$ cat src/rtl/mux_reg_sel.sv
// mux_reg_sel: W-bit, 2**SEL_W-channel multiplexer with a registered output
// and a valid/ready output handshake.
//
// Channel selection is either direct (sel) or scan, where a round-robin
// pointer walks the channels enabled in ch_en.
//
// Ports:
//   clk        rising-edge clock
//   rst_n      asynchronous reset, active low
//   din        flattened channel data; channel k = din[k*WIDTH +: WIDTH]
//   sel        channel index used in direct mode
//   mode       0 = direct, 1 = scan
//   ch_en      scan-mode channel enable mask
//   req        request to capture one sample
//   in_ready   a capture is possible this cycle (combinational)
//   out_valid  dout/dout_ch hold a sample
//   out_ready  consumer takes the sample this cycle
//   dout       captured data
//   dout_ch    index of the channel dout came from
module mux_reg_sel #(
  parameter int WIDTH = 4,
  parameter int SEL_W = 3
) (
  input  logic                        clk,
  input  logic                        rst_n,
  input  logic [(2**SEL_W)*WIDTH-1:0] din,
  input  logic [SEL_W-1:0]            sel,
  input  logic                        mode,
  input  logic [(2**SEL_W)-1:0]       ch_en,
  input  logic                        req,
  output logic                        in_ready,
  output logic                        out_valid,
  input  logic                        out_ready,
  output logic [WIDTH-1:0]            dout,
  output logic [SEL_W-1:0]            dout_ch
);

  localparam int CHANNELS = 2**SEL_W;

  logic [CHANNELS-1:0][WIDTH-1:0] ch_data;
  logic [SEL_W-1:0]               ptr;
  logic [SEL_W-1:0]               cand;
  logic [SEL_W-1:0]               scan_idx;
  logic                           scan_hit;
  logic [SEL_W-1:0]               pick;
  logic                           accept;

  assign ch_data = din;

  // Round-robin search starting at ptr. The index arithmetic is SEL_W bits
  // wide, so it wraps at CHANNELS on its own.
  always_comb begin
    scan_hit = 1'b0;
    scan_idx = ptr;
    cand     = ptr;
    for (int i = 0; i < CHANNELS; i++) begin
      cand = ptr + SEL_W'(i);
      if (!scan_hit && ch_en[cand]) begin
        scan_hit = 1'b1;
        scan_idx = cand;
      end
    end
  end

  // The output slot is free when empty or being drained this cycle; scan
  // mode with an empty mask can never produce a sample.
  assign in_ready = (!out_valid || out_ready) && (!mode || (|ch_en));
  assign accept   = req && in_ready;
  assign pick     = mode ? scan_idx : sel;

  always_ff @(posedge clk or negedge rst_n) begin
    if (!rst_n) begin
      out_valid <= 1'b0;
      dout      <= '0;
      dout_ch   <= '0;
      ptr       <= '0;
    end else if (accept) begin
      out_valid <= 1'b1;
      dout      <= ch_data[pick];
      dout_ch   <= pick;
      if (mode) ptr <= scan_idx + 1'b1;
    end else if (out_ready) begin
      // Data is left in place after the consumer takes it.
      out_valid <= 1'b0;
    end
  end

endmodule

$ cat config.mk
export PLATFORM = asap7
export DESIGN_NAME = mux_reg_sel
export DESIGN_NICKNAME = d
export VERILOG_FILES = /design/src/rtl/mux_reg_sel.sv
export SDC_FILE = /design/constraint.sdc
export NUM_CORES = 1
export LEC_CHECK = 0
export ABC_AREA = 1
export ABC_CLOCK_PERIOD_IN_PS = 590
export BUFFER_PORTS_ARGS = -buffer_cell BUFx3_ASAP7_75t_R
export CAP_MARGIN = 20
export CORE_UTILIZATION = 58
export CORNER = TC
export DETAILED_ROUTE_END_ITERATION = 12
export PLACE_DENSITY = 0.84
export SLEW_MARGIN = 0
export SYNTH_ARGS = -nofsm -noshare
export SYNTH_HDL_FRONTEND = slang
export SYNTH_SLANG_ARGS = --single-unit
$ cat constraint.sdc
# times in ps, capacitances in fF
create_clock -name clk -period 590 [get_ports clk]
set_input_delay 118 -clock clk [delete_from_list [all_inputs] [get_ports clk]]
set_output_delay 118 -clock clk [all_outputs]
set_load 3 [all_outputs]
$ cat asap7_excerpts/config.mk
# Excerpt of asap7/config.mk
# The design's config.mk overrides what is set with ?=.
export DONT_USE_CELLS          = *x1p*_ASAP7* *xp*_ASAP7*
export DONT_USE_CELLS          += SDF* ICG*
export PLACE_DENSITY ?= 0.60
export MIN_ROUTING_LAYER       ?= M2
export MIN_CLK_ROUTING_LAYER   ?= M4
export MAX_ROUTING_LAYER       ?= M7
$ cat asap7_excerpts/tech.lef
# Excerpt of asap7/lef/asap7_tech_1x_201209.lef
LAYER M1
  TYPE ROUTING ;
  DIRECTION VERTICAL ;
  PITCH 0.036 ;
  WIDTH 0.018 ;
END M1
LAYER M2
  TYPE ROUTING ;
  DIRECTION HORIZONTAL ;
  WIDTH 0.018 ;
  PITCH 0.045 0.036 ;
END M2
LAYER M3
  TYPE ROUTING ;
  DIRECTION VERTICAL ;
  PITCH 0.036 ;
  WIDTH 0.018 ;
END M3
LAYER M4
  TYPE ROUTING ;
  DIRECTION HORIZONTAL ;
  PITCH 0.048 ;
  WIDTH 0.024 ;
END M4
LAYER M5
  TYPE ROUTING ;
  DIRECTION VERTICAL ;
  PITCH 0.048 ;
  WIDTH 0.024 ;
END M5
LAYER M6
  TYPE ROUTING ;
  DIRECTION HORIZONTAL ;
  PITCH 0.064 ;
  WIDTH 0.032 ;
END M6
LAYER M7
  TYPE ROUTING ;
  DIRECTION VERTICAL ;
  PITCH 0.064 ;
  WIDTH 0.032 ;
  TYPE ROUTING ;
  DIRECTION VERTICAL ;
END M7
# Excerpt of asap7/lef/asap7sc7p5t_28_R_1x_220121a.lef
SITE asap7sc7p5t
  CLASS CORE ;
  SIZE 0.054 BY 0.270 ;
END asap7sc7p5t
$ cat asap7_excerpts/setRC.tcl
# Excerpt of asap7/setRC.tcl
# Resistance in kohm and capacitance in fF, per um of wire. Final timing uses extracted values instead.
set_layer_rc -layer M2 -resistance 4.62311E-02 -capacitance 1.84542E-01
set_layer_rc -layer M3 -resistance 3.63251E-02 -capacitance 1.53955E-01
set_layer_rc -layer M4 -resistance 2.03083E-02 -capacitance 1.89434E-01
set_layer_rc -layer M5 -resistance 1.93005E-02 -capacitance 1.71593E-01
set_layer_rc -layer M6 -resistance 1.18619E-02 -capacitance 1.76146E-01
set_layer_rc -layer M7 -resistance 1.25311E-02 -capacitance 1.47030E-01
set_wire_rc -signal -resistance 3.23151E-02 -capacitance 1.73323E-01
set_wire_rc -clock -resistance 5.13971E-02 -capacitance 1.44549E-01
$ cat asap7_excerpts/cells.lib
/* An excerpt, not the whole library; the values are those that the flow read. Cells: for some kinds
   of gate, the type with the most total area after synthesis (run 1). It also covers part of the
   worst setup path after synthesis (run 1). Delay tables are given for some arcs of that path, cut
   to the rows and columns near its slews and loads. Units and nominal conditions, the same in each
   file, are given once. Other cells, attributes and tables are omitted. */
/* asap7/lib/NLDM/asap7sc7p5t_AO_RVT_TT_nldm_211120.lib.gz */
library (asap7sc7p5t_AO_RVT_TT_nldm_211120) {
  delay_model : table_lookup;
  capacitive_load_unit (1,ff);
  leakage_power_unit : "1pW";
  time_unit : "1ps";
  voltage_unit : "1V";
  input_threshold_pct_fall : 50;
  input_threshold_pct_rise : 50;
  nom_temperature : 25;
  nom_voltage : 0.7;
  output_threshold_pct_fall : 50;
  output_threshold_pct_rise : 50;
  slew_lower_threshold_pct_fall : 10;
  slew_lower_threshold_pct_rise : 10;
  slew_upper_threshold_pct_fall : 90;
  slew_upper_threshold_pct_rise : 90;
  operating_conditions (PVT_0P7V_25C) {
    process : 1;
    temperature : 25;
    voltage : 0.7;
  }
  lu_table_template (delay_template_7x7_x1) {
    variable_1 : input_net_transition;
    variable_2 : total_output_net_capacitance;
  }
  cell (AOI21x1_ASAP7_75t_R) {
    area : 0.11664;
    leakage_power () {
      value : 126.959;
    }
    pin (Y) {
      direction : output;
      function : "(!A1 * !B) + (!A2 * !B)";
      timing () {
        related_pin : "A2";
        timing_sense : negative_unate;
        timing_type : combinational;
        cell_fall (delay_template_7x7_x1) {
          index_1 ("5, 10, 20, 40");
          index_2 ("2.88, 5.76, 11.52");
          values ( \
            "14.0489, 22.2616, 38.611", \
            "15.2868, 23.5011, 39.8788", \
            "17.7008, 25.9404, 42.3269", \
            "21.8327, 30.7354, 47.1422" \
          );
        }
      }
    }
    pin (A1) {
      direction : input;
      capacitance : 1.11252;
    }
    pin (A2) {
      direction : input;
      capacitance : 0.963289;
    }
    pin (B) {
      direction : input;
      capacitance : 1.13437;
    }
  }
}
/* asap7/lib/NLDM/asap7sc7p5t_INVBUF_RVT_TT_nldm_220122.lib.gz */
library (asap7sc7p5t_INVBUF_RVT_TT_nldm_211120) {
  lu_table_template (delay_template_7x7_x1) {
    variable_1 : input_net_transition;
    variable_2 : total_output_net_capacitance;
  }
  cell (BUFx6f_ASAP7_75t_R) {
    area : 0.1458;
    pin (Y) {
      direction : output;
      function : "A";
      timing () {
        related_pin : "A";
        timing_sense : positive_unate;
        timing_type : combinational;
        cell_rise (delay_template_7x7_x1) {
          index_1 ("20, 40, 80");
          index_2 ("5.76, 11.52, 23.04");
          values ( \
            "22.1322, 26.3731, 34.3126", \
            "27.1907, 31.4782, 39.4574", \
            "34.1041, 38.4662, 46.4557" \
          );
        }
      }
    }
    pin (A) {
      direction : input;
      capacitance : 1.20287;
    }
  }
  cell (INVx1_ASAP7_75t_R) {
    area : 0.04374;
    pin (Y) {
      direction : output;
      function : "!A";
      timing () {
        related_pin : "A";
        timing_sense : negative_unate;
        timing_type : combinational;
        cell_fall (delay_template_7x7_x1) {
          index_1 ("5, 10");
          index_2 ("2.88, 5.76");
          values ( \
            "13.0781, 22.4237", \
            "14.8368, 24.1492" \
          );
        }
      }
    }
    pin (A) {
      direction : input;
      capacitance : 0.619928;
    }
  }
}
/* asap7/lib/NLDM/asap7sc7p5t_OA_RVT_TT_nldm_211120.lib.gz */
library (asap7sc7p5t_OA_RVT_TT_nldm_211120) {
  lu_table_template (delay_template_7x7_x1) {
    variable_1 : input_net_transition;
    variable_2 : total_output_net_capacitance;
  }
  cell (OAI21x1_ASAP7_75t_R) {
    area : 0.11664;
    pin (Y) {
      direction : output;
      function : "(!A1 * !A2) + (!B)";
      timing () {
        related_pin : "A2";
        timing_sense : negative_unate;
        timing_type : combinational;
        cell_fall (delay_template_7x7_x1) {
          index_1 ("20, 40");
          index_2 ("5.76, 11.52");
          values ( \
            "26.0543, 42.4635", \
            "30.9006, 47.2554" \
          );
        }
      }
    }
    pin (A1) {
      direction : input;
      capacitance : 1.1124;
    }
    pin (A2) {
      direction : input;
      capacitance : 0.952497;
    }
    pin (B) {
      direction : input;
      capacitance : 1.25069;
    }
  }
}
/* asap7/lib/NLDM/asap7sc7p5t_SEQ_RVT_TT_nldm_220123.lib */
library (asap7sc7p5t_SEQ_RVT_TT_nldm_220123) {
  cell (DFFASRHQNx1_ASAP7_75t_R) {
    area : 0.37908;
    leakage_power () {
      value : 288.555;
    }
    pin (QN) {
      direction : output;
      function : "IQN";
    }
    pin (CLK) {
      direction : input;
      capacitance : 0.462899;
    }
    pin (D) {
      direction : input;
      capacitance : 0.561679;
    }
    pin (RESETN) {
      direction : input;
      capacitance : 0.73979;
    }
    pin (SETN) {
      direction : input;
      capacitance : 1.07945;
    }
    ff (IQN,IQNN) {
      clear : "!SETN";
      clocked_on : "CLK";
      next_state : "!D";
      preset : "!RESETN";
    }
  }
}
/* asap7/lib/NLDM/asap7sc7p5t_SIMPLE_RVT_TT_nldm_211120.lib.gz */
library (asap7sc7p5t_SIMPLE_RVT_TT_nldm_211120) {
  lu_table_template (delay_template_7x7_x1) {
    variable_1 : input_net_transition;
    variable_2 : total_output_net_capacitance;
  }
  cell (AND2x2_ASAP7_75t_R) {
    area : 0.08748;
    pin (Y) {
      direction : output;
      function : "(A * B)";
      timing () {
        related_pin : "B";
        timing_sense : positive_unate;
        timing_type : combinational;
        cell_fall (delay_template_7x7_x1) {
          index_1 ("10, 20");
          index_2 ("1.44, 2.88");
          values ( \
            "20.6979, 23.8095", \
            "24.3725, 27.4639" \
          );
        }
      }
    }
    pin (A) {
      direction : input;
      capacitance : 0.483326;
    }
    pin (B) {
      direction : input;
      capacitance : 0.526322;
    }
  }
  cell (NAND2x1_ASAP7_75t_R) {
    area : 0.08748;
    leakage_power () {
      value : 91.2355;
    }
    pin (Y) {
      direction : output;
      function : "(!A) + (!B)";
    }
    pin (A) {
      direction : input;
      capacitance : 0.990183;
    }
    pin (B) {
      direction : input;
      capacitance : 0.990331;
    }
  }
  cell (NAND2x2_ASAP7_75t_R) {
    area : 0.1458;
    pin (Y) {
      direction : output;
      function : "(!A) + (!B)";
      timing () {
        related_pin : "A";
        timing_sense : negative_unate;
        timing_type : combinational;
        cell_rise (delay_template_7x7_x1) {
          index_1 ("10, 20");
          index_2 ("1.44, 2.88, 5.76");
          values ( \
            "12.0015, 14.9962, 20.89", \
            "15.6461, 18.69, 24.5359" \
          );
        }
      }
    }
    pin (A) {
      direction : input;
      capacitance : 1.92205;
    }
    pin (B) {
      direction : input;
      capacitance : 2.03952;
    }
  }
  cell (NOR2x1_ASAP7_75t_R) {
    area : 0.08748;
    leakage_power () {
      value : 82.0628;
    }
    pin (Y) {
      direction : output;
      function : "(!A * !B)";
      timing () {
        related_pin : "B";
        timing_sense : negative_unate;
        timing_type : combinational;
        cell_fall (delay_template_7x7_x1) {
          index_1 ("10, 20, 40");
          index_2 ("0.72, 1.44, 2.88, 5.76");
          values ( \
            "9.06089, 11.5417, 16.4448, 25.7787", \
            "11.6821, 14.8341, 19.867, 29.299", \
            "15.2783, 19.5744, 26.2043, 36.3938" \
          );
        }
      }
    }
    pin (A) {
      direction : input;
      capacitance : 1.00136;
    }
    pin (B) {
      direction : input;
      capacitance : 1.01718;
    }
  }
}
# Word-level counts from Yosys, hierarchy flattened
# Cells that the tools add are included.
[op_classes]
n_lt_le_gt_ge = 9
n_addsub = 8
n_mux = 35
reduce_logical = 23
[op_table]
columns = ["operator", "count"]
rows = [
  ["$lt A3 B4 Y1 const B", 9],
  ["$bmux W1 S3", 8],
  ["$mux W3", 8],
  ["$mux W1", 17],
  ["$add A3 B3 Y3 const B", 4],
  ["$bmux W4 S3", 1],
  ["$logic_and A1 B1 Y1", 9],
  ["$logic_not A1 Y1", 9],
  ["$reduce_or A8 Y1", 1],
  ["$add A3 B1 Y3 const B", 2],
  ["$add A3 B2 Y3 const B", 2],
  ["$mux W4", 1],
  ["$logic_or A1 B1 Y1", 2],
  ["$reduce_and A2 Y1", 1],
  ["$reduce_bool A2 Y1", 1],
]
[totals]
out_inout_bits = 9
input_bits = 48
word_cells = 79
reg_bits = 11

# Depth between registers and ports, before layout
# Gate-level depths: netlist (run 1).
[depth]
ltp_word = 27
depth_mapped = 19
depth_no_buf = 18

# Least setup slack after synthesis (run 1)
# OpenSTA, ideal clock, no wires.
[synth_path]
path_type = "in2reg"
startpoint = "in ch_en[4]"
endpoint = "reg dout[3]"
setup_slack_ps = 111.8
path_buffers = 1
cell_stages = 17
required_time_ps = 570.7
arrival_time_ps = 458.9
cell_sequence = "INVx1 > NOR2x2 > NOR2x1 > AND2x2 > AOI21x1 > OAI21x1 > NAND3x2 > NOR2x2 > NAND2x2 > NOR2x1 > AOI21x1 > AOI21x1 > AOI21x1 > BUFx6f > AO21x2 > NAND2x2 > NAND2x2"
[synth_between]
elab_chain_len = 27
elab_cells_between_ends = 51
classes_between = "mux (33); reduce/logical (18)"
[synth_rtl]
columns = ["item", "line", "text"]
rows = [
  ["start: declaration", "29", "input logic [(2**SEL_W)-1:0] ch_en,"],
  ["$bmux W1 S3", "58", "if (!scan_hit && ch_en[cand]) begin"],
  ["$mux W1 (not written as such)", "58", ""],
  ["$mux W1", "58", ""],
  ["$logic_not A1 Y1", "58", ""],
  ["$logic_and A1 B1 Y1", "58", ""],
  ["$mux W1", "58", ""],
  ["$logic_not A1 Y1", "58", ""],
  ["$logic_and A1 B1 Y1", "58", ""],
  ["(+11 left out)", "-", ""],
  ["$logic_and A1 B1 Y1", "58", ""],
  ["$mux W1", "58", ""],
  ["$logic_not A1 Y1", "58", ""],
  ["$logic_and A1 B1 Y1", "58", ""],
  ["$mux W3", "58", ""],
  ["$mux W3", "69", "assign pick = mode ? scan_idx : sel;"],
  ["$bmux W4 S3", "79", "dout <= ch_data[pick];"],
  ["$mux W4 (not written as such)", "79", ""],
  ["end signal: assignment", "79", ""],
  ["end: declaration", "34", "output logic [WIDTH-1:0] dout,"],
]
# Several ways; a longest one is shown, not always the timed one. The select of a mux whose other input is x is not followed.
# A chain may end at the register's enable or synchronous reset.

# Worst setup path in the final report (run 1)
[layout_path]
startpoint = "reg ptr[0]"
endpoint = "reg dout[1]"
[layout_between]
elab_chain_len = 27
elab_cells_between_ends = 54
classes_between = "add/sub (7); mux (33); reduce/logical (14)"
[layout_rtl]
columns = ["item", "line", "text"]
rows = [
  ["start: declaration", "41", "logic [SEL_W-1:0] ptr;"],
  ["start signal: assignment", "81", "if (mode) ptr <= scan_idx + 1'b1;"],
  ["branches (longest 23 deep; another with $add A3 B1 Y3)", "-", ""],
  ["$mux W3 (*)", "58", ""],
  ["$mux W3 (*)", "69", ""],
  ["$bmux W4 S3 (*)", "79", ""],
  ["$mux W4 (not written as such) (*)", "79", ""],
]
# Mark *: on every way between the ends. The select of a mux whose other input is x is not followed.

# The excerpt's cells in the synthesized netlist (run 1)
[synth_cell_usage]
columns = ["lib_cell", "count", "total_area_um2"]
rows = [
  ["AOI21x1", 69, 8.048],
  ["NOR2x1", 51, 4.461],
  ["DFFASRHQNx1", 11, 4.170],
  ["NAND2x1", 44, 3.849],
  ["OAI21x1", 29, 3.383],
  ["INVx1", 65, 2.843],
  ["NAND2x2", 11, 1.604],
  ["AND2x2", 7, 0.612],
  ["BUFx6f", 4, 0.583],
  ["types not in the excerpt (28)", 73, 10.104],
  ["total", 364, 39.658],
]

# Worst setup path after synthesis (run 1), arc by arc
# OpenSTA, ideal clock, no wires.
[synth_launch]
path_type = "in2reg"
input_arrival_ps = 118.0
[synth_path_arcs]
columns = ["lib_cell", "pins", "edge_in_out", "input_transition_ps", "load_cap_fF", "arc_delay_ps"]
rows = [
  ["INVx1", "A to Y", "rise to fall", 0.0, 3.55, 13.5],
  ["NOR2x2", "B to Y", "fall to rise", 25.2, 1.97, 14.7],
  ["NOR2x1", "B to Y", "rise to fall", 17.6, 1.52, 14.3],
  ["AND2x2", "B to Y", "fall to fall", 16.7, 1.13, 22.5],
  ["AOI21x1", "B to Y", "fall to rise", 9.7, 2.93, 20.5],
  ["OAI21x1", "A2 to Y", "rise to fall", 33.9, 6.05, 30.2],
  ["NAND3x2", "B to Y", "fall to rise", 44.1, 5.27, 34.4],
  ["NOR2x2", "B to Y", "rise to fall", 38.9, 4.25, 22.6],
  ["NAND2x2", "B to Y", "fall to rise", 24.0, 3.10, 18.6],
  ["NOR2x1", "B to Y", "rise to fall", 24.4, 1.13, 14.4],
  ["AOI21x1", "B to Y", "fall to rise", 15.7, 0.96, 14.6],
  ["AOI21x1", "A2 to Y", "rise to fall", 17.3, 2.90, 17.1],
  ["AOI21x1", "A2 to Y", "fall to rise", 28.8, 4.09, 29.8],
  ["BUFx6f", "A to Y", "rise to rise", 43.7, 9.91, 30.9],
  ["AO21x2", "B to Y", "rise to rise", 19.6, 2.04, 21.9],
  ["NAND2x2", "B to Y", "rise to fall", 14.5, 1.85, 9.9],
  ["NAND2x2", "A to Y", "fall to rise", 12.1, 0.56, 10.9],
]
[synth_path_end]
arrival_time_ps = 458.9
required_time_ps = 570.7
setup_slack_ps = 111.8

==> results of run 1 <==
==> flip-flops by register name, summed over array words and instances (netlist names) <==
signal / cells
dout: 4
dout_ch: 3
out_valid: 1
ptr: 3
==> cell type report <==
type | count | area [um^2] | area share (%)
multi-input combinational | 264 | 29.1 | 65.3
timing repair buffer | 61 | 5.39 | 12.1
sequential | 11 | 4.17 | 9.35
inverter | 72 | 3.40 | 7.61
tap | 60 | 1.75 | 3.92
tie | 11 | 0.481 | 1.08
clock buffer | 4 | 0.292 | 0.654
==> routing by layer <==
| metal | vias to the layer above | global-route usage [%] |
|---|---|---|
| M1 | 1246 | - |
| M2 | 1587 | 19.5 |
| M3 | 142 | 17.7 |
| M4 | 30 | 2.84 |
| M5 | 0 | 2.10 |
| M6 | 0 | 0 |
| M7 | - | 0 |
==> stage by stage <==
stage | worst slack [ps] | hold slack, ps | utilization (%) | instances | instance area (um^2)
after CTS | 58.4 | 69.1 | 67.1 | 483 | 44.6
after floorplan | 112 | 73.9 | - | 374 | 40.1
after detailed placement | 48.8 | 73.8 | 66.7 | 479 | 44.3
final | 54.4 | 68.0 | 67.1 | 483 | 44.6
after global placement | 58.3 | 73.1 | 66.7 | 479 | 44.3
after global routing | 37.2 | 66.9 | 67.1 | 483 | 44.6
==> worst paths after layout <==
check	startpoint	end	slack, ps
min in group clk	dout_ch[2]	dout_ch[2]	72
worst max-delay path	ptr[0]	dout[1]	54
worst max register to register	ptr[0]	dout[1]	54
max in group asynchronous	rst_n	dout[0]	506
worst min-delay path	rst_n	out_valid	68
worst min register to register	dout_ch[2]	dout_ch[2]	72
==> worst max-delay path: cells and delay by family (launching register included) <==
kind            cells  cell delay, ps
simple gates        9             243
compound gates      2              74
xor+xnor            1              64
buf+inv             2              61
flops               1              60
==> logic make-up (layout without fill, tap and decap cells) <==
family	after synthesis	in the layout	share of synthesized area, %
AOI/OAI and AO/OA	118	118	33.4
xor gates and xnor gates	7	7	2.87
buffers and inverters	88	137	15.9
DFF	11	11	10.5
other	1	11	0.110
and+or+nand+nor	139	139	37.2
==> layout by cell type (no fill, tap or decap), types with 5 or more instances in the layout <==
cell type	Yosys	routed
AND2x2	7	7
AO21x1	16	16
AOI21x1	69	69
BUFx3	0	60
DFFASRHQNx1	11	11
INVx1	65	65
NAND2x1	44	44
NAND2x2	11	11
NOR2x1	51	51
NOR2x2	5	5
OAI21x1	29	29
TIEHIx1	1	11
XOR2x2	5	5
==> flow_results.org, run 1 <==
** Clocking
- TritonCTS clock tree :: done
- After clock tree synthesis, the setup repair step added 0 buffers.
- Clock latency of the later-clocked register in the worst-skew pair :: 41 ps
- Clock-pin slew was measured on the worst setup and hold paths at 23 ps.
- CTS built an H-tree with a depth of 1.
- Root buffer cell :: BUFx2
- Count of cells resized by post-cts repair :: 0
- Counting the buffers created by CTS gives 3.
- Post-CTS Hold Fix Bufs :: 0
- CTS Buffer Depth :: 2
- TritonCTS sink count :: 11

** Critical path
- Most used cell along the critical path :: NAND2x1
- The worst setup path is captured at a flip-flop.
- List of cells traversed by the critical path :: BUFx6f > XNOR2x2 > NAND2x1 > AND3x1 > AO21x1 > INVx2 > NAND3x2 > NAND3x1 > NAND3x2 > NAND2x1 > NAND2x1 > AO21x1 > NAND2x2 > NAND2x2
- WP data required :: 615 ps
- Kind of start point of the critical path :: flip-flop
- The setup path with the least slack is of type reg -> reg.
- In this design, the stage delay of the slowest critical-path cell is 64 ps.
- Largest fanout on the critical path :: 26
- Among all stages on the critical path, the largest delay is contributed by XNOR2x2.
- Arr. time, crit path :: 561 ps
- Depth of the worst register-to-register path :: 14

** STA
- Final number of hold-violating endpoints :: 0
- The smallest clock period supported by the final layout is computed as 536 ps.
- The total count of max-transition violations in the final report came to 0.
- Transition at the pin with the smallest max-transition slack :: 165 ps
- Worst relative slew slack :: 48.4%
- Setup violations remaining at the end of the flow were counted as 0.
- Final clock period utilization by the worst path :: 90.8%
- Post-route setup TNS :: 0 ps
- Static timing analysis puts the maximum clock frequency at 1870 MHz.
- Setup repair after global routing left no endpoint under its margin.
- Clock skew on the completed layout was measured at 2.91 ps.

** Placed design
- During placement, the flow inserted port buffers numbering 56.
- Placer congestion estimate :: 0.541
- The wire-length estimate of the detail-placed layout is 664 um.

** Synth
- The synthesized netlist contains 37 unique library cells.
- Among all cell types in the netlist, the one instantiated most often is AOI21x1.
- Summing the sequential cell areas from Yosys gives 10.5% of the chip area.
- Each instance of the synthesized netlist takes up on average 0.109 um^2.
- Leading cell types by total area after synthesis :: AOI21x1 20%, NOR2x1 11%, DFFASRHQNx1 11%
- After synthesis the netlist holds a flip-flop and latch count of 11.
- Cell type with the highest aggregate area in the netlist :: AOI21x1
- For this run, asynchronously set or reset flops after synthesis account for 100%.
- Post-synthesis cell area :: 39.7 um^2
- Warning count from the yosys run :: 1
- Synthesis handed over a netlist of 364 instances.
- The most used flip-flop cell after synthesis is DFFASRHQNx1.
- Fraction of synthesized cell area taken by the top area cell type :: 20.3%
- The commonest cells after synthesis are 69 x AOI21x1, 65 x INVx1, 51 x NOR2x1.

** Drt
- For this block, the via count after detailed routing is 3005.
- After detailed routing, the number of vias per cell comes to 6.22.
- M3 layer wire length in the routed design :: 364 um
- After detailed routing, the number of remaining DRC violations is 0.
- The final layout contains routed wiring with a total length of 737 um.
- The highest metal layer carrying signal wires in the routed design is M5.
- Once detail routing completed, the nets flagged for antenna violations numbered 0.
- Routed WL per cell :: 1.53 um
- The pre-antenna-repair detailed-routing pass consisted of 2 iterations.
- M4 wire length :: 68 um
- After detailed routing, the wire length on M2 is 279 um.
- The first routing iteration left 28 violations.

** Run status
- Result of the run :: finished clean

** Floorplan
- The floorplan step defined a die boundary enclosing 105 um^2.
- Initial core utilization :: 59.6%
- Placeable core area :: 66.5 um^2
- The die is 10.3 um tall.
- Site row count :: 30
- Number of top-level pins :: 57
- Die W :: 10.3 um

** Global routing
- The via count of the first global-routing pass was 2865.
- Entering global routing, the biggest net connects 27 pins.
- Leftover overflow at the end of global routing :: 0
- The first global-routing pass estimated 1250 um of wire.
- In the global route stage, overall resource usage came out at 8.71%.

** Finish
- Layout net count :: 472
- Compared with the post-synthesis result, the final layout area differs by 12.5%.
- 0 antenna diodes ended up in the layout.
- Fill cells :: 393
- Proportion of layout cells with a drive suffix above 1 :: 26.5%

** Job
- Max-cap violations in this run came to 0.

** Worst hold path
- The worst hold path belongs to the class in -> async.
Power of run 1 is left out: the tool's default activity adds up to more than one toggle a clock period on the data nets, which glitch-free logic cannot reach.
==> run 2: changes to the inputs <==
- REMOVE_ABC_BUFFERS: not set -> 1
==> run 2 against run 1 <==
Register-to-register slack got worse by 5 ps. Worst setup slack worse by 4.8 ps. Global-route usage rose by 0.36 points. Cell area up 0.33%. Clock skew decreased by 1.3 ps. Sequential share of layout area about the same. Largest cell class unchanged. Fmax is 0.89% lower. First-iteration DRC count down 11%. Clock-buffer cell count unchanged. Critical path type unchanged. Critical path depth is 1 higher. Via count is 1.8% higher. Wire length grew 1.9%.
==> flow_results.org, run 2 (synthesis gave the netlist of run 1 again) <==
** Run status
- The run finished with clean final reports.

** Finish
- The repair_antennas step left the layout with diodes totalling 0.
- Leaving out fill and tap cells, the most frequent cell in the layout is AOI21x1.
- Highest-count cells in the layout ignoring fill and taps :: 69 x AOI21x1, 65 x INVx1, 60 x BUFx3, 51 x NOR2x1, 44 x NAND2x1
- Layout net count :: 473
- Number of flip-flops under the largest register name :: 4
- More flip-flops sit in one register than any other, and that register is dout.
- Proportion of layout cells with a drive suffix above 1 :: 26.7%
- Largest registers :: dout x4, dout_ch x3, ptr x3
- Core utilization of the finished layout :: 67.3%
- Area Overhead vs Synth :: 12.9%
- Number of cells in the finished layout apart from fillers :: 484

** Floorplan
- Area of the die :: 105 um^2
- Placeable core area :: 66.5 um^2
- For this configuration, the core starts out at a cell density of 59.6%.
- Site row count :: 30
- Number of top-level pins :: 57
- Measured along the x axis, the die boundary spans 10.3 um.
- From bottom edge to top edge, the die measures 10.3 um.

** Drt
- M3 layer wire length in the routed design :: 384 um
- Vias after detailed routing :: 3060
- Count of antenna-violating nets left after detailed routing :: 0
- Routed WL per cell :: 1.55 um
- First-pass DRT Iterations :: 3
- Detailed Route WL :: 751 um
- After detailed routing, the number of remaining DRC violations is 0.
- Via count normalized by instance count :: 6.32
- Detailed routing placed a total of 57 um of wire on M4.
- Routed M2 length :: 276 um
- In this run, the number of DRC markers left after iteration 0 of detailed routing was 25.

** Global routing
- Total routing usage reported by global routing :: 9.07%
- Entering global routing, the biggest net connects 27 pins.
- The via count of the first global-routing pass came to 3031.
- Global-route wire length before repair :: 1310 um
- Summed over all layers, the global routing overflow is 0.

** Critical path
- Kind of start point of the critical path :: flip-flop
- Top cell family by delay on the critical path :: compound AO/OA/AOI/OAI gates
- On the critical path, the stage with the largest delay is an instance of DFFASRHQNx1.
- The number of buffers and inverters on the critical path is 2.
- Largest fanout on the critical path :: 8
- Startpoint-to-endpoint class of the critical path :: reg -> reg
- Arr. time, crit path :: 563 ps
- WP data required :: 613 ps
- The most numerous cell type found on the critical path is AOI21x1.
- The worst setup path is captured at a flip-flop.
- Walking the worst path, the cells encountered are XNOR2x1 > AOI21x1 > INVx1 > OAI21x1 > NAND3x2 > NOR2x2 > NAND2x2 > NOR2x1 > AOI21x1 > AOI21x1 > AOI21x1 > INVx2 > NAND2x1 > AOI21x1 > NAND2x2.
- The largest single stage delay on the critical path is 100 ps.

** STA
- For the final routed database, the setup TNS stands at 0 ps.
- RSZ-0062 raised after global routing :: false
- Headroom to the max-slew limit came out at 47.5%.
- Final clock period utilization by the worst path :: 91.6%
- Final number of hold-violating endpoints :: 0
- FMAX :: 1850 MHz
- Count of final setup violators :: 0
- The total count of max-transition violations in the final report came to 0.
- Transition at the pin with the smallest max-transition slack :: 168 ps
- After layout, the minimum clock period comes to 540 ps.
- Final worst-path setup slack :: 49.6 ps
- The clock arrives with 1.62 ps of skew.

** Clocking
- Clock transition at the registers of the reported paths :: 21 ps
- Count of cells resized by post-cts repair :: 0
- The number of setup buffers added after CTS is 0.
- Clock latency of the later-clocked register in the worst-skew pair :: 39 ps
- The clock net in this run drives a total of 11 sinks.
- In this run, post-CTS hold repair placed 0 buffers.
- The cell sitting at the root of the clock tree is a BUFx2.
- CTS Buffer Depth :: 2
- TritonCTS built the clock tree.
- Number of buffers created by CTS :: 3
- Level count of the clock H-tree :: 1

** Placed design
- Placer congestion estimate :: 0.567
- Input/output buffers :: 56
- Once detailed placement completed, the half-perimeter wirelength came to 667 um.
- In this run, placement finished with an instance count of 480.
- Place WS :: 47.0 ps

** Job
- Max-cap viol count :: 0

** Worst hold path
- Path category of the worst min-delay check :: in -> async
## run 2: worst register-to-register path: cells and delay by family, from the launching register on
kind	cells	stage delay (ps)
AOI/OAI and AO/OA	6	168
xor gates and xnor gates	1	61
DFF	1	100
buffers and inverters	2	62
and+or+nand+nor	6	134
## run 2: worst paths after layout
kind                            start  slack [ps]  cells after the start    endpoint
max                            ptr[1]          50                     15     dout[0]
min                             rst_n          69                      1     dout[3]
max reg2reg                    ptr[1]          50                     15     dout[0]
min reg2reg                dout_ch[2]          72                      2  dout_ch[2]
max in group asynchronous       rst_n         504                      1      ptr[1]
min in group clk           dout_ch[2]          72                      2  dout_ch[2]
## run 2: final cells by class
| type | count | area (um^2) |
|---|---|---|
| Tap cell | 60 | 1.75 |
| Timing Repair Buffer | 62 | 5.54 |
| Inverter | 72 | 3.40 |
| Fill cell | 387 | 21.7 |
| Sequential cell | 11 | 4.17 |
| Multi-Input combinational cell | 264 | 29.1 |
| Clock buffer | 4 | 0.292 |
| Tie cell | 11 | 0.481 |
## run 2: routing by layer
layer	global-route usage (%)	part of all wire, %	vias up
M1	-	-	1246
M2	20.7	37	1606
M3	19.0	51	168
M4	1.35	7.6	40
M5	2.65	4.4	0
M6	0	0	0
M7	0	0	-
## run 2: stage by stage
stage / instance area, um^2 / hold WS (ps)
global route: 44.8 / 67.1
CTS: 44.8 / 69.0
finish: 44.8 / 69.0
global placement: 44.5 / 73.3
detailed placement: 44.5 / 74.0
floorplan: 37.2 / 75.1
Power of run 2 is left out for the same reason.
==> run 3: changes to the inputs <==
- ABC_CLOCK_PERIOD_IN_PS: 590 -> 530
- clock period: 590 -> 530 ps (I/O delays scaled with it)
==> run 3 against run 2 <==
Fmax grew 6.3%. Largest cell class unchanged. Worst hold slack got worse by 13 ps. Global-route usage shrank 0.094 points. Sequential cell count stayed put. Clock skew is essentially flat. Via count is 0.26% higher. Die area did not move. Final cell count increased by 0.62%. Clock-buffer cell count unchanged. Sequential share of layout area fell by 0.054 points. Core utilization increased by 0.39 points.
==> flow_results.org, run 3 (synthesis gave the netlist of run 1 again) <==
** Finish
- After filler insertion, the fill cell instance count of the layout stands at 371.
- Largest reg by FF count :: dout
- The register with the most flip-flops in the layout has 4 of them.
- Largest registers :: dout x4, dout_ch x3, ptr x3
- The library cell used most frequently in the layout, excluding fill and tap cells, is AOI21x1.
- In the layout the commonest cells are 69 x AOI21x1, 65 x INVx1, 63 x BUFx3, 51 x NOR2x1, 44 x NAND2x1.
- 0 antenna diodes ended up in the layout.
- Cells with a size suffix above 1 make up 27.2% of the layout.
- The area growth from synthesis to layout is 13.5%.
- Layout net count :: 476

** Clocking
- CTS Buffer Depth :: 2
- CTS placed an instance of BUFx2 at the clock tree root.
- In this run the number of H-tree levels came out at 1.
- Post-CTS setup repair buffer count :: 0
- Clock latency of the later-clocked register in the worst-skew pair :: 41 ps
- TritonCTS sink count :: 11
- TritonCTS clock tree :: done
- Buffers inserted to repair hold after CTS numbered 0.
- Count of cells resized by post-cts repair :: 0
- After clock tree synthesis, the clock-pin slew on the worst setup and hold paths is 22 ps.
- TritonCTS created 3 clock buffers.

** Drt
- The detailed router placed 3068 vias in this run.
- Wires add up to 760 um.
- Summed over all nets, wire length on M4 after detailed routing comes to 47 um.
- Count of antenna-violating nets left after detailed routing :: 0
- M3 layer wire length in the routed design :: 371 um
- Using the TritonRoute via totals, the vias-per-cell ratio works out to 6.30.
- For this run, the detailed router's first-pass iteration total came to 3.
- The detailed router put a total of 303 um of wire on M2.
- First-iteration detailed-routing DRC count :: 40
- After detailed routing, the number of remaining DRC violations is 0.
- After detailed routing, the average wire length per cell comes to 1.56 um.

** STA
- Setup violations remaining at the end of the flow were counted as 0.
- Hold timing on the final database bottoms out at a slack of 55.7 ps.
- Measured against its own limit, the worst slew margin works out to 46.9%.
- FMAX :: 1970 MHz
- After layout, the minimum clock period comes to 508 ps.
- Final setup skew :: 1.62 ps
- Summed over all failing endpoints, the final setup total negative slack is 0 ps.
- Final worst-path setup slack :: 21.7 ps
- Setup repair after global routing left no endpoint under its margin.
- Transition at the pin with the smallest max-transition slack :: 170 ps
- Final count of pins violating max slew :: 0
- Final number of hold-violating endpoints :: 0
- Dividing the final minimum period by the clock period gives 95.9%.

** Floorplan
- Site row count :: 30
- The die covers 105 um^2.
- Die Ht :: 10.3 um
- For this configuration, the core starts out at a cell density of 59.6%.
- Number of top-level pins :: 57
- The core region is 66.5 um^2.
- Die W :: 10.3 um

** Placed design
- At the placement stage, the worst setup path has a slack of 24.2 ps.
- Routability-driven placement finished with a final weighted congestion of 0.582.
- DP HPWL :: 669 um
- Input and output buffers added on the ports amount to 56.

** Critical path
- Largest fanout on the critical path :: 7
- Endpoint class of the critical path :: flip-flop
- Startpoint-to-endpoint class of the critical path :: reg -> reg
- Depth of the worst register-to-register path :: 15
- Arr. time, crit path :: 533 ps
- WP data required :: 555 ps
- STA classifies the critical path startpoint as a flip-flop.

** Job
- The tool flagged a number of max-cap violations equal to 0.

** Run status
- The flow ran to the end, and the final reports show no timing, DRC or antenna violations.

** Global routing
- Total routing usage reported by global routing :: 8.98%
- The via count of the first global-routing pass was 2923.
- Global-route wire length before repair :: 1290 um
- Largest net degree at the start of global routing :: 27
- Leftover overflow at the end of global routing :: 0

** Worst hold path
- The path class of the tightest hold or removal check is in -> async.
==> run 3: changes by cell type in the layout (fill, tap and decap cells not counted) <==
cell and delta:
BUFx3 +3
==> run 3: worst paths after layout <==
| path | start | to | slack [ps] |
|---|---|---|---|
| max in group asynchronous | rst_n | ptr[0] | 458 |
| worst min register to register | dout_ch[2] | dout_ch[2] | 72 |
| worst max register to register | ptr[1] | dout[1] | 22 |
| min in group clk | dout_ch[2] | dout_ch[2] | 72 |
| worst min-delay path | rst_n | dout[3] | 56 |
| worst max-delay path | ptr[1] | dout[1] | 22 |
==> run 3: layout make-up <==
| class | count | area (um^2) | share of cell area (%) |
|---|---|---|---|
| multi-input combinational | 264 | 29.1 | 64.7 |
| clock buffer | 4 | 0.292 | 0.648 |
| tie | 11 | 0.481 | 1.07 |
| tap | 60 | 1.75 | 3.89 |
| sequential | 11 | 4.17 | 9.26 |
| timing repair buffer | 65 | 5.80 | 12.9 |
| inverter | 72 | 3.40 | 7.55 |
==> run 3: per-layer routing <==
| layer | part of all wire (%) | track usage (%) |
|---|---|---|
| M4 | 6.2 | 0.936 |
| M5 | 5.0 | 3.08 |
| M2 | 40 | 21.4 |
| M3 | 49 | 18.0 |
| M6 | 0 | 0 |
| M7 | 0 | 0 |
==> run 3: per-stage QoR <==
stage,cell area [um^2],cells,util (%)
2_1_floorplan,37.2,358,-
3_3_place_gp,44.7,483,67.3
3_5_place_dp,44.7,483,67.3
4_1_cts,45.0,487,67.7
5_1_grt,45.0,487,67.7
6_report,45.0,487,67.7
==> run 3: worst max-delay path, cell delays in order (launching register included) <==
cell         delay (ps)
DFFASRHQNx1          95
XNOR2x1              55
AOI21x1              34
INVx1                32
OAI21x1              33
NAND3x2              37
NOR2x2               24
NAND2x2              22
NOR2x1               15
AOI21x1              15
AOI21x1              18
AOI21x1              25
BUFx3                32
AO21x1               26
NAND2x2              12
NAND2x2              12
Power of run 3 is left out for the same reason.
